## src/rtl/decodificador_secded_param.sv

```systemverilog
//-----------------------------------------------------------------------------
// decodificador_secded_param
//
// Two-stage pipelined extended-Hamming (SECDED) decoder with valid/ready flow
// control and saturating error statistics.
//
// Codeword layout: bit 0 is the overall (even) parity bit. Bits 1..N-1 are
// Hamming positions equal to their index. Power-of-two indices carry the check
// bits, and the other indices carry data (data bit 0 at the lowest index).
//
// Ports:
//   clk           rising-edge system clock
//   rst           synchronous active-high reset
//   palabra_in    received codeword (N bits)
//   valid_in      palabra_in is valid
//   ready_in      block can accept a word this cycle
//   en_correccion 1: correct single errors, 0: detect only
//   clr_cnt       synchronous clear of both error counters
//   data_out      decoded data bits (DATA_W)
//   valid_out     output word valid
//   ready_out     consumer accepts the output word
//   err_simple    single (correctable) error on the current output word
//   err_doble     uncorrectable error on the current output word
//   pos_error     codeword index of the single error (0 when none)
//   cnt_corr      accepted output words flagged err_simple (saturating)
//   cnt_nocorr    accepted output words flagged err_doble (saturating)
//-----------------------------------------------------------------------------

package decodificador_secded_param_pkg;

  // Smallest p such that 2^p >= data_w + p + 1.
  function automatic int calc_par_w(input int data_w);
    int p;
    p = 1;
    while ((1 << p) < (data_w + p + 1)) begin
      p = p + 1;
    end
    return p;
  endfunction

endpackage

module decodificador_secded_param
  import decodificador_secded_param_pkg::*;
#(
  parameter  int DATA_W = 4,
  parameter  int CNT_W  = 8,
  localparam int PAR_W  = calc_par_w(DATA_W),
  localparam int N      = DATA_W + PAR_W + 1,
  localparam int POS_W  = $clog2(N)
) (
  input  logic              clk,
  input  logic              rst,
  input  logic [N-1:0]      palabra_in,
  input  logic              valid_in,
  output logic              ready_in,
  input  logic              en_correccion,
  input  logic              clr_cnt,
  output logic [DATA_W-1:0] data_out,
  output logic              valid_out,
  input  logic              ready_out,
  output logic              err_simple,
  output logic              err_doble,
  output logic [POS_W-1:0]  pos_error,
  output logic [CNT_W-1:0]  cnt_corr,
  output logic [CNT_W-1:0]  cnt_nocorr
);

  localparam logic [CNT_W-1:0] CNT_MAX = {CNT_W{1'b1}};
  localparam logic [CNT_W-1:0] CNT_ONE = {{(CNT_W-1){1'b0}}, 1'b1};
  localparam logic [N-1:0]     BIT0    = {{(N-1){1'b0}}, 1'b1};

  // ---------------------------------------------------------------------------
  // ECC helper functions
  // ---------------------------------------------------------------------------

  // XOR of the indices of every set bit in positions 1..N-1.
  function automatic logic [PAR_W-1:0] calc_syndrome(input logic [N-1:0] w);
    logic [PAR_W-1:0] s;
    s = {PAR_W{1'b0}};
    for (int i = 1; i < N; i++) begin
      if (w[i]) begin
        s = s ^ PAR_W'(i);
      end else begin
        s = s;
      end
    end
    return s;
  endfunction

  // Even-parity check over the whole codeword: 1 means odd weight.
  function automatic logic calc_parity(input logic [N-1:0] w);
    return ^w;
  endfunction

  // Collect the non-power-of-two positions into the data word. Each data bit
  // is shifted in from the top, so the lowest index lands on data bit 0 once
  // all DATA_W bits have been pushed.
  function automatic logic [DATA_W-1:0] extract_data(input logic [N-1:0] w);
    logic [DATA_W-1:0] d;
    logic [DATA_W:0]   tmp;
    d = {DATA_W{1'b0}};
    for (int i = 1; i < N; i++) begin
      if ((i & (i - 1)) != 0) begin
        tmp = {w[i], d};
        d   = tmp[DATA_W:1];
      end else begin
        d = d;
      end
    end
    return d;
  endfunction

  // ---------------------------------------------------------------------------
  // Flow control: both stages move together whenever the output slot is free
  // or being consumed.
  // ---------------------------------------------------------------------------
  logic avanza_s;
  logic handshake_out_s;

  assign avanza_s        = !valid_out || ready_out;
  assign ready_in        = avanza_s;
  assign handshake_out_s = valid_out && ready_out;

  // ---------------------------------------------------------------------------
  // Stage 1: syndrome, overall parity, raw word and correction enable
  // ---------------------------------------------------------------------------
  logic             s1_valid_r;
  logic [N-1:0]     s1_word_r;
  logic [PAR_W-1:0] s1_syn_r;
  logic             s1_q_r;
  logic             s1_en_r;

  // Stage-1 register: capture the incoming slot (word or bubble) on advance.
  always_ff @(posedge clk) begin
    if (rst) begin
      s1_valid_r <= 1'b0;
      s1_word_r  <= {N{1'b0}};
      s1_syn_r   <= {PAR_W{1'b0}};
      s1_q_r     <= 1'b0;
      s1_en_r    <= 1'b0;
    end else if (avanza_s) begin
      s1_valid_r <= valid_in;
      s1_word_r  <= palabra_in;
      s1_syn_r   <= calc_syndrome(palabra_in);
      s1_q_r     <= calc_parity(palabra_in);
      s1_en_r    <= en_correccion;
    end else begin
      s1_valid_r <= s1_valid_r;
      s1_word_r  <= s1_word_r;
      s1_syn_r   <= s1_syn_r;
      s1_q_r     <= s1_q_r;
      s1_en_r    <= s1_en_r;
    end
  end

  // ---------------------------------------------------------------------------
  // Classification and correction (combinational, feeds stage 2)
  // ---------------------------------------------------------------------------
  logic              syn_nz_s;
  logic              syn_in_range_s;
  logic              simple_s;
  logic              doble_s;
  logic [POS_W-1:0]  pos_s;
  logic [N-1:0]      fixed_word_s;
  logic [DATA_W-1:0] data_s;

  assign syn_nz_s       = (s1_syn_r != {PAR_W{1'b0}});
  // A syndrome past the last real index can only come from a multi-bit error
  // in a shortened code.
  assign syn_in_range_s = ({1'b0, s1_syn_r} < (PAR_W + 1)'(N));

  // Decode {syndrome != 0, overall parity} into the error class and fix mask.
  always_comb begin
    simple_s     = 1'b0;
    doble_s      = 1'b0;
    pos_s        = {POS_W{1'b0}};
    fixed_word_s = s1_word_r;
    case ({syn_nz_s, s1_q_r})
      2'b00: begin
        simple_s = 1'b0;
      end
      2'b01: begin
        // Only the overall parity bit is wrong; data positions are intact.
        simple_s = 1'b1;
      end
      2'b11: begin
        if (syn_in_range_s) begin
          simple_s = 1'b1;
          pos_s    = POS_W'(s1_syn_r);
          if (s1_en_r) begin
            fixed_word_s = s1_word_r ^ (BIT0 << s1_syn_r);
          end else begin
            fixed_word_s = s1_word_r;
          end
        end else begin
          doble_s = 1'b1;
        end
      end
      2'b10: begin
        doble_s = 1'b1;
      end
      default: begin
        simple_s = 1'b0;
        doble_s  = 1'b0;
      end
    endcase
    data_s = extract_data(fixed_word_s);
  end

  // ---------------------------------------------------------------------------
  // Stage 2: registered outputs
  // ---------------------------------------------------------------------------

  // Output register: load the classified word on advance, hold during a stall.
  always_ff @(posedge clk) begin
    if (rst) begin
      valid_out  <= 1'b0;
      data_out   <= {DATA_W{1'b0}};
      err_simple <= 1'b0;
      err_doble  <= 1'b0;
      pos_error  <= {POS_W{1'b0}};
    end else if (avanza_s) begin
      valid_out  <= s1_valid_r;
      data_out   <= data_s;
      // Flags are forced low on bubbles so nothing downstream sees stale errors.
      err_simple <= simple_s && s1_valid_r;
      err_doble  <= doble_s && s1_valid_r;
      pos_error  <= s1_valid_r ? pos_s : {POS_W{1'b0}};
    end else begin
      valid_out  <= valid_out;
      data_out   <= data_out;
      err_simple <= err_simple;
      err_doble  <= err_doble;
      pos_error  <= pos_error;
    end
  end

  // ---------------------------------------------------------------------------
  // Error statistics
  // ---------------------------------------------------------------------------

  // Corrected-error counter: clear has priority, then saturating increment.
  always_ff @(posedge clk) begin
    if (rst) begin
      cnt_corr <= {CNT_W{1'b0}};
    end else if (clr_cnt) begin
      cnt_corr <= {CNT_W{1'b0}};
    end else if (handshake_out_s && err_simple && (cnt_corr != CNT_MAX)) begin
      cnt_corr <= cnt_corr + CNT_ONE;
    end else begin
      cnt_corr <= cnt_corr;
    end
  end

  // Uncorrectable-error counter: clear has priority, then saturating increment.
  always_ff @(posedge clk) begin
    if (rst) begin
      cnt_nocorr <= {CNT_W{1'b0}};
    end else if (clr_cnt) begin
      cnt_nocorr <= {CNT_W{1'b0}};
    end else if (handshake_out_s && err_doble && (cnt_nocorr != CNT_MAX)) begin
      cnt_nocorr <= cnt_nocorr + CNT_ONE;
    end else begin
      cnt_nocorr <= cnt_nocorr;
    end
  end

endmodule

```

## config.mk

```make
export PLATFORM = ihp-sg13g2
export DESIGN_NAME = decodificador_secded_param
export DESIGN_NICKNAME = d
export VERILOG_FILES = /design/src/rtl/decodificador_secded_param.sv
export SDC_FILE = /design/constraint.sdc
export NUM_CORES = 1
export LEC_CHECK = 0
export ABC_AREA = 1
export BUFFER_PORTS_ARGS = -buffer_cell sg13g2_buf_1
export CAP_MARGIN = 0
export CORE_AREA = 20 20 104 107
export CTS_BUF_LIST = sg13g2_buf_16
export DETAILED_ROUTE_END_ITERATION = 12
export DIE_AREA = 0 0 124 127
export HOLD_SLACK_MARGIN = 0.12
export PLACE_DENSITY = 0.8
export REMOVE_ABC_BUFFERS = 1
export SETUP_SLACK_MARGIN = 0.4
export SYNTH_ARGS = -nofsm -noshare
export SYNTH_HDL_FRONTEND = slang
export SYNTH_SLANG_ARGS = --single-unit
```

## constraint.sdc

```tcl
create_clock -name clk -period 0.95 [get_ports clk]
set_clock_uncertainty 0.05 [all_clocks]
set_input_delay 0.19 -clock clk [delete_from_list [all_inputs] [get_ports clk]]
set_output_delay 0.19 -clock clk [all_outputs]
set_load 0.05 [all_outputs]
```

==> metrics.md, run 1 <==
| Metric | Value |
|---|---|
| Clock Sinks | 36 |
| #FFs+latches synth | 36 |
| Post-synthesis average cell area | about 16 µm² |
| Critical path endpoint category | flop |
| Share of the yosys chip area belonging to registers | 53.0% |
| Via-to-Cell Ratio | 6.05 |
| CTS Buf Count | 9 |
| Core ar. | 0.00695 mm² |
| Setup CP Type | flop to flop |
| Gp weighted congestion | ~0.53 |
| H-tree Lvls | 3 |
| Maximum capacitance violations | 0 |
| Starting density of the core | approximately 48% |
| Initial DRC Count | 210 |
| Slew headroom | between 90% and 100% |
| Vias | 2,348 |
| Total power | 4580 µW |
| DP Worst Slack | -0.0667 ns |
| Share of the synthesized area in the top cell type | 53.0% |
| Setup TNS | -2.90 ns |
| Clock root cell | buf_16 |
| Cell area after synthesis | 0.00333 mm² |
| Yosys warns | 1 |
| Pwr Density | 739 mW/mm² |
| Final Hold Fails | 0 |
| IO Pins | 41 |
| Gr usage total | 8.32% |
| Static Leak | 0.132 µW |
| Vias in the first global route | 2,010 |
| Share of layout cells above drive strength 1 | 37.1% |
| CTS tree | done |
| Outcome | finished with violations |
| Cell Rows | 22 |
| Maximum clock insertion buffer count | 2 |
| Worst Hold Class | primary input to flop |
| Dominant synthesized flop cell | dfrbpq_1 |
| Cell taking the most area after synthesis | dfrbpq_1 |
| Violated checks | negative setup slack |
| Mapped Cells | 206 |
| CP Data Arrival Time | 1.17 ns |
| Tapcell Cnt | 0 |
| CP max FO | 3 |
| Fin worst setup slack | -0.235 ns |
| RSZ-0062 raised after global routing | true |
| # port buffers | 40 |
| Drt pass-1 iters | 4 |
| WL/cell | 30.9 µm |
| Antenna violations before repair | 0 |
| Die area | 0.0157 mm² |
| Area Growth Syn to Fin | 85.9% |
| Pins over their fanout limit | 0 |
| Drt drc | 0 |
| Slew Limit Fails | 0 |
| Clock-pin slew of the registers on the worst-case setup and hold paths | 0.02 ns |
| Post-DP HPWL | 5.11 mm |
| Top-count cell post-synth | dfrbpq_1 |
| Largest net degree at the start of global routing | 9 |
| Width of the die | 124 µm |
| Synth area leaders | dfrbpq_1 (53%), xnor2_1 (8.7%), a21oi_1 (8.2%), o21ai_1 (4.9%), nand3_1 (4.4%) |
| Worst setup SP type | flop |
| Antenna diodes | 0 |
| Max Freq | 0.844 GHz |
| Nets | 400 |
| Critical Path RT | 0.94 ns |
| Grt ovf | 0 |
| Total Wirelength | 12.0 mm |
| Tmin final | 1.19 ns |
| Antenna Violating Nets Remaining | 0 |
| Fin crit share | 125% |
| # setup viols final | 26 |
| Actual slew at the worst max-slew pin | 0.183 ns |
| Worst-Skew Late Latency | 0.16 ns |
| Maximum VDD drop | around 11,000 µV |
| Die H | 127 µm |
| Unique cell type count in the Yosys netlist | 26 |
| First-pass GRT wire length | ~14 mm |
| Commonest cells in the netlist | dfrbpq_1 (36), a21oi_1 (30), inv_1 (22), xnor2_1 (20), o21ai_1 (18) |
## logic make-up after synthesis
family | share of synthesized area, %
other cells | 0.218
flops | 53.0
compound gates | 14.4
xor+xnor | 9.16
buf+inv | 5.45
simple gates | 17.8
## power breakdown
| group | total [µW] | internal, µW | switching (µW) |
|---|---|---|---|
| Combinational | 437 | 204 | 233 |
| Clock | 1960 | 1390 | 571 |
| Sequential | 2180 | 2150 | 33.9 |
| Total | 4580 | 3740 | 838 |
## per-stage QoR
step	hold slack [ns]	utilization [%]	area (µm²)	std cells
2_1_floorplan	0.193	-	3520	234
3_3_place_gp	0.242	60.4	4190	317
3_5_place_dp	0.248	60.4	4190	317
4_1_cts	0.168	84.0	5830	364
5_1_grt	0.188	89.1	6190	388
6_report	0.183	89.1	6190	388
## critical path, stage by stage (launching register included)
cell	delay (ns)
dfrbpq_2	0.19
nand2_2	0.07
nor2b_2	0.08
nand3_1	0.12
nor2_2	0.11
buf_2	0.13
nand3_1	0.14
nor2_1	0.12
nor3_1	0.06
## cell usage in the layout, fill, tap and decap left out, drive strengths merged, types with 3 or more instances in the layout
cell type    n
a22oi        3
nand3       16
xnor2       20
dfrbpq      36
tiehi       36
nor2b        3
buf        150
nand2       18
inv         26
o21ai       18
a21oi       30
nor2        18
nor3         5
## state kept, by name (all words and copies together), names as in the netlist
| register | flops |
|---|---|
| cnt_corr | 8 |
| cnt_nocorr | 8 |
| data_out | 4 |
| err_doble | 1 |
| err_simple | 1 |
| pos_error | 3 |
| s1_en_r | 1 |
| s1_q_r | 1 |
| s1_syn_r | 3 |
| s1_valid_r | 1 |
| s1_word_r | 4 |
| valid_out | 1 |
## final timing paths
kind	end	from	cells past startpoint	slack [ns]
worst max register to register	cnt_nocorr[6]	cnt_nocorr[0]	8	-0.24
worst min-delay path	err_doble	rst	2	0.18
worst min register to register	s1_word_r[6]	s1_word_r[6]	2	0.27
worst max-delay path	cnt_nocorr[6]	cnt_nocorr[0]	8	-0.24
## cell type report
type	count	area [µm²]
repair buffers	141	2040
tie cells	36	261
fillers	174	755
clock inverters	4	21.8
inverters	22	138
clock buffers	9	408
multi-input cells	140	1510
flip-flops and latches	36	1810
## what timing repair did
action	in CTS	in global routing
pin swaps	22	31
hold buffers	0	0
endpoints found under the setup margin	63	63
gates resized for setup	162	37
setup buffers	34	24
## metal layers
metal   track usage (%)  routed length (µm)
Metal3             10.3                4020
Metal5                0                  30
Metal2             24.3                5900
Metal4            0.792                2020
Note: power is estimated with default switching activity, not from simulation.
==> inputs of run 2 (changes only) <==
BUFFER_PORTS_ARGS = not set   (was -buffer_cell sg13g2_buf_1)
CORE_AREA = 20 20 103 106   (was 20 20 104 107)
DIE_AREA = 0 0 123 126   (was 0 0 124 127)
DONT_BUFFER_PORTS = 1   (was not set)
PLACE_DENSITY = 0.74   (was 0.8)
==> run 2 against run 1 <==
  * The run still ends with negative setup slack unresolved
  * Combinational power down 16%
  * Via count down 23%
  * Maximum frequency up 1.5%
  * Setup slack better by 0.017 ns
  * Die area down 1.6%
  * Hold slack worse by 0.15 ns
  * Sequential cell count unchanged
  * Cell count down 13%
  * Critical endpoint is now cnt_corr[3]
  * Highest routed layer is now Metal4
==> metrics.md, run 2 (synthesized netlist as in run 1, its figures left out) <==
| Metric | Value |
|---|---|
| Fin crit share | 123% (-1.8 points) |
| Drt drc | 0 (unchanged) |
| Outcome | finished with violations |
| Regs by FF count | cnt_corr (8), cnt_nocorr (8) |
| Gp weighted congestion | 0.530 (+0.72%) |
| Pwr Density | 779 mW/mm² (+5.4%) |
| Width of the die | 123 µm (-0.81%) |
| Grt ovf | 0 (unchanged) |
| CTS tree | done |
| Die area | 0.0155 mm² (-1.6%) |
| H-tree Lvls | 3 (unchanged) |
| Clock Sinks | 36 (unchanged) |
| Antenna diodes | 0 (unchanged) |
| Nets | 350 (-13%) |
| Fin worst setup slack | -0.218 ns (+0.0174 ns) |
| Most frequent cells in the layout | tiehi (36), buf_1 (36), buf_8 (36) |
| Cell Rows | 22 (unchanged) |
| Static Leak | 0.144 µW (+8.6%) |
| Worst Hold Class | primary input to flop |
| Gr usage total | 7.21% (-1.1 points) |
| Die H | 126 µm (-0.79%) |
| Vias in the first global route | 1,768 (-12%) |
| Area Growth Syn to Fin | 71.8% |
| Critical path endpoint category | flop |
| Largest net degree at the start of global routing | 9 (unchanged) |
| Clock root cell | buf_16 |
| Maximum VDD drop | 7350 µV (-35%) |
| Starting density of the core | 48.5% (+0.56 points) |
| RSZ-0062 raised after global routing | true |
| Setup CP Type | flop to flop |
| CTS Buf Count | 9 (unchanged) |
| Tapcell Cnt | 0 (unchanged) |
| Violated checks | negative setup slack |
| Internal Power | 3710 µW (-0.72%) |
| DP Worst Slack | -0.0764 ns (-0.00968 ns) |
| Post-DP HPWL | 4.82 mm (-5.6%) |
| Clock share of power | 43.1% (+0.3 points) |
| Initial DRC Count | 164 (-22%) |
| Maximum clock insertion buffer count | 2 (unchanged) |
| Switch share | 16.7% (-1.6 points) |
| Pins over their fanout limit | 0 (unchanged) |
| Max Freq | 0.856 GHz (+1.5%) |
| Final core utilization | 83.3% (-5.8 points) |
| Share of layout cells above drive strength 1 | 39.3% (+2.2 points) |
| CP Data Arrival Time | 1.15 ns (-0.02 ns) |
| Worst-Skew Late Latency | 0.16 ns (about the same) |
| Tmin final | 1.17 ns (-0.0174 ns) |
| Critical Path RT | 0.94 ns (about the same) |
| Maximum capacitance violations | 0 (unchanged) |
| Combinational fraction of design power | 8.2% (-1.3 points) |
| Actual slew at the worst max-slew pin | 0.169 ns (-0.0140 ns) |
| Worst setup SP type | flop |
| Core ar. | 0.00687 mm² (-1.1%) |
| NetSw | 745 µW (-11%) |
| Antenna Violating Nets Remaining | 0 (unchanged) |
| CP max FO | 5 (+2) |
| Fillers | 224 (+29%) |
| # setup viols final | 20 (-23%) |
| Slew Limit Fails | 0 (unchanged) |
| Final Hold Fails | 0 (unchanged) |
| Sequential fraction of design power | 48.7% (+1.0 points) |
| Drt pass-1 iters | 4 (unchanged) |
| IO Pins | 41 (unchanged) |
| Via-to-Cell Ratio | 5.35 (-12%) |
| Clock-pin slew of the registers on the worst-case setup and hold paths | 0.02 ns (about the same) |
| Slew headroom | 93.2% (+0.56 points) |
| Total Wirelength | 8.35 mm (-30%) |
| WL/cell | 24.7 µm (-20%) |
| Antenna violations before repair | 0 (unchanged) |
| # port buffers | 0 (-100%) |
| Vias | 1,809 (-23%) |
| First-pass GRT wire length | 12.0 mm (-15%) |
==> run 2: cell types whose count changed in the layout (fill, tap and decap cells not counted), moves of 2 or more <==
| cell | before | now |
|---|---|---|
| buf_1 | 74 | 36 |
| buf_2 | 21 | 10 |
| nor2_2 | 4 | 8 |
| buf_8 | 34 | 36 |
| nor2_1 | 14 | 10 |
| buf_16 | 20 | 17 |
| a21oi_2 | 11 | 7 |
| a21oi_1 | 19 | 23 |
==> run 2: through the flow <==
step | TNS, ns | total power (µW) | area (µm²) | instances | hold slack [ns]
3_3_place_gp | -0.130 | 2390 | 3980 | 284 | 0.201
5_1_grt | -4.39 | 4570 | 5720 | 338 | 0.0248
6_report | -2.73 | 4460 | 5720 | 338 | 0.0309
4_1_cts | -0.503 | 4410 | 5330 | 322 | 0.0277
3_5_place_dp | -0.470 | 2400 | 3980 | 284 | 0.200
2_1_floorplan | -9.50 | 2330 | 3520 | 234 | 0.193
==> run 2: worst max-delay path, stage by stage (launching register included) <==
cell,delay [ns]
dfrbpq_2,0.19
nand3_1,0.13
nor3_2,0.15
nand4_1,0.17
buf_2,0.14
nand2_2,0.09
nand2_2,0.07
a21oi_2,0.06
==> run 2: final timing paths <==
| path | startpoint | end | slack (ns) | depth (start not counted) |
|---|---|---|---|---|
| min | rst | valid_out | 0.03 | 1 |
| min reg2reg | s1_word_r[3] | s1_word_r[3] | 0.25 | 2 |
| max reg2reg | cnt_corr[1] | cnt_corr[3] | -0.22 | 7 |
| max | cnt_corr[1] | cnt_corr[3] | -0.22 | 7 |
==> run 2: layer usage <==
metal	GRT usage (%)	up-vias	routed length (µm)
Metal5	0	-	0
Metal4	0.186	0	441
Metal3	9.78	58	3130
Metal2	20.5	807	4780
Metal1	-	944	-
==> run 2: area by class of cell <==
cell class	instances	area, µm²	share of cell area [%]
inverter	22	132	2.32
tie	36	261	4.57
clock inverter	4	21.8	0.381
timing repair buffer	91	1580	27.6
sequential	36	1810	31.7
clock buffer	9	408	7.14
multi-input combinational	140	1510	26.3
==> run 2: repair_timing <==
action                                 4_1_cts  5_1_grt
setup endpoints to repair                   63       63
endpoints found under the hold margin        9        7
pin swaps                                   16       21
setup buffers                               25       16
resized for setup                          141       41
==> run 2: power by group through the flow <==
stage,Clock (µW),Sequential (µW),Combinational (µW)
after floorplan,0,2200,128
after global placement,0,2170,226
after detailed placement,0,2170,230
after CTS,1910,2170,331
after global routing,2010,2170,394
final,1920,2170,365
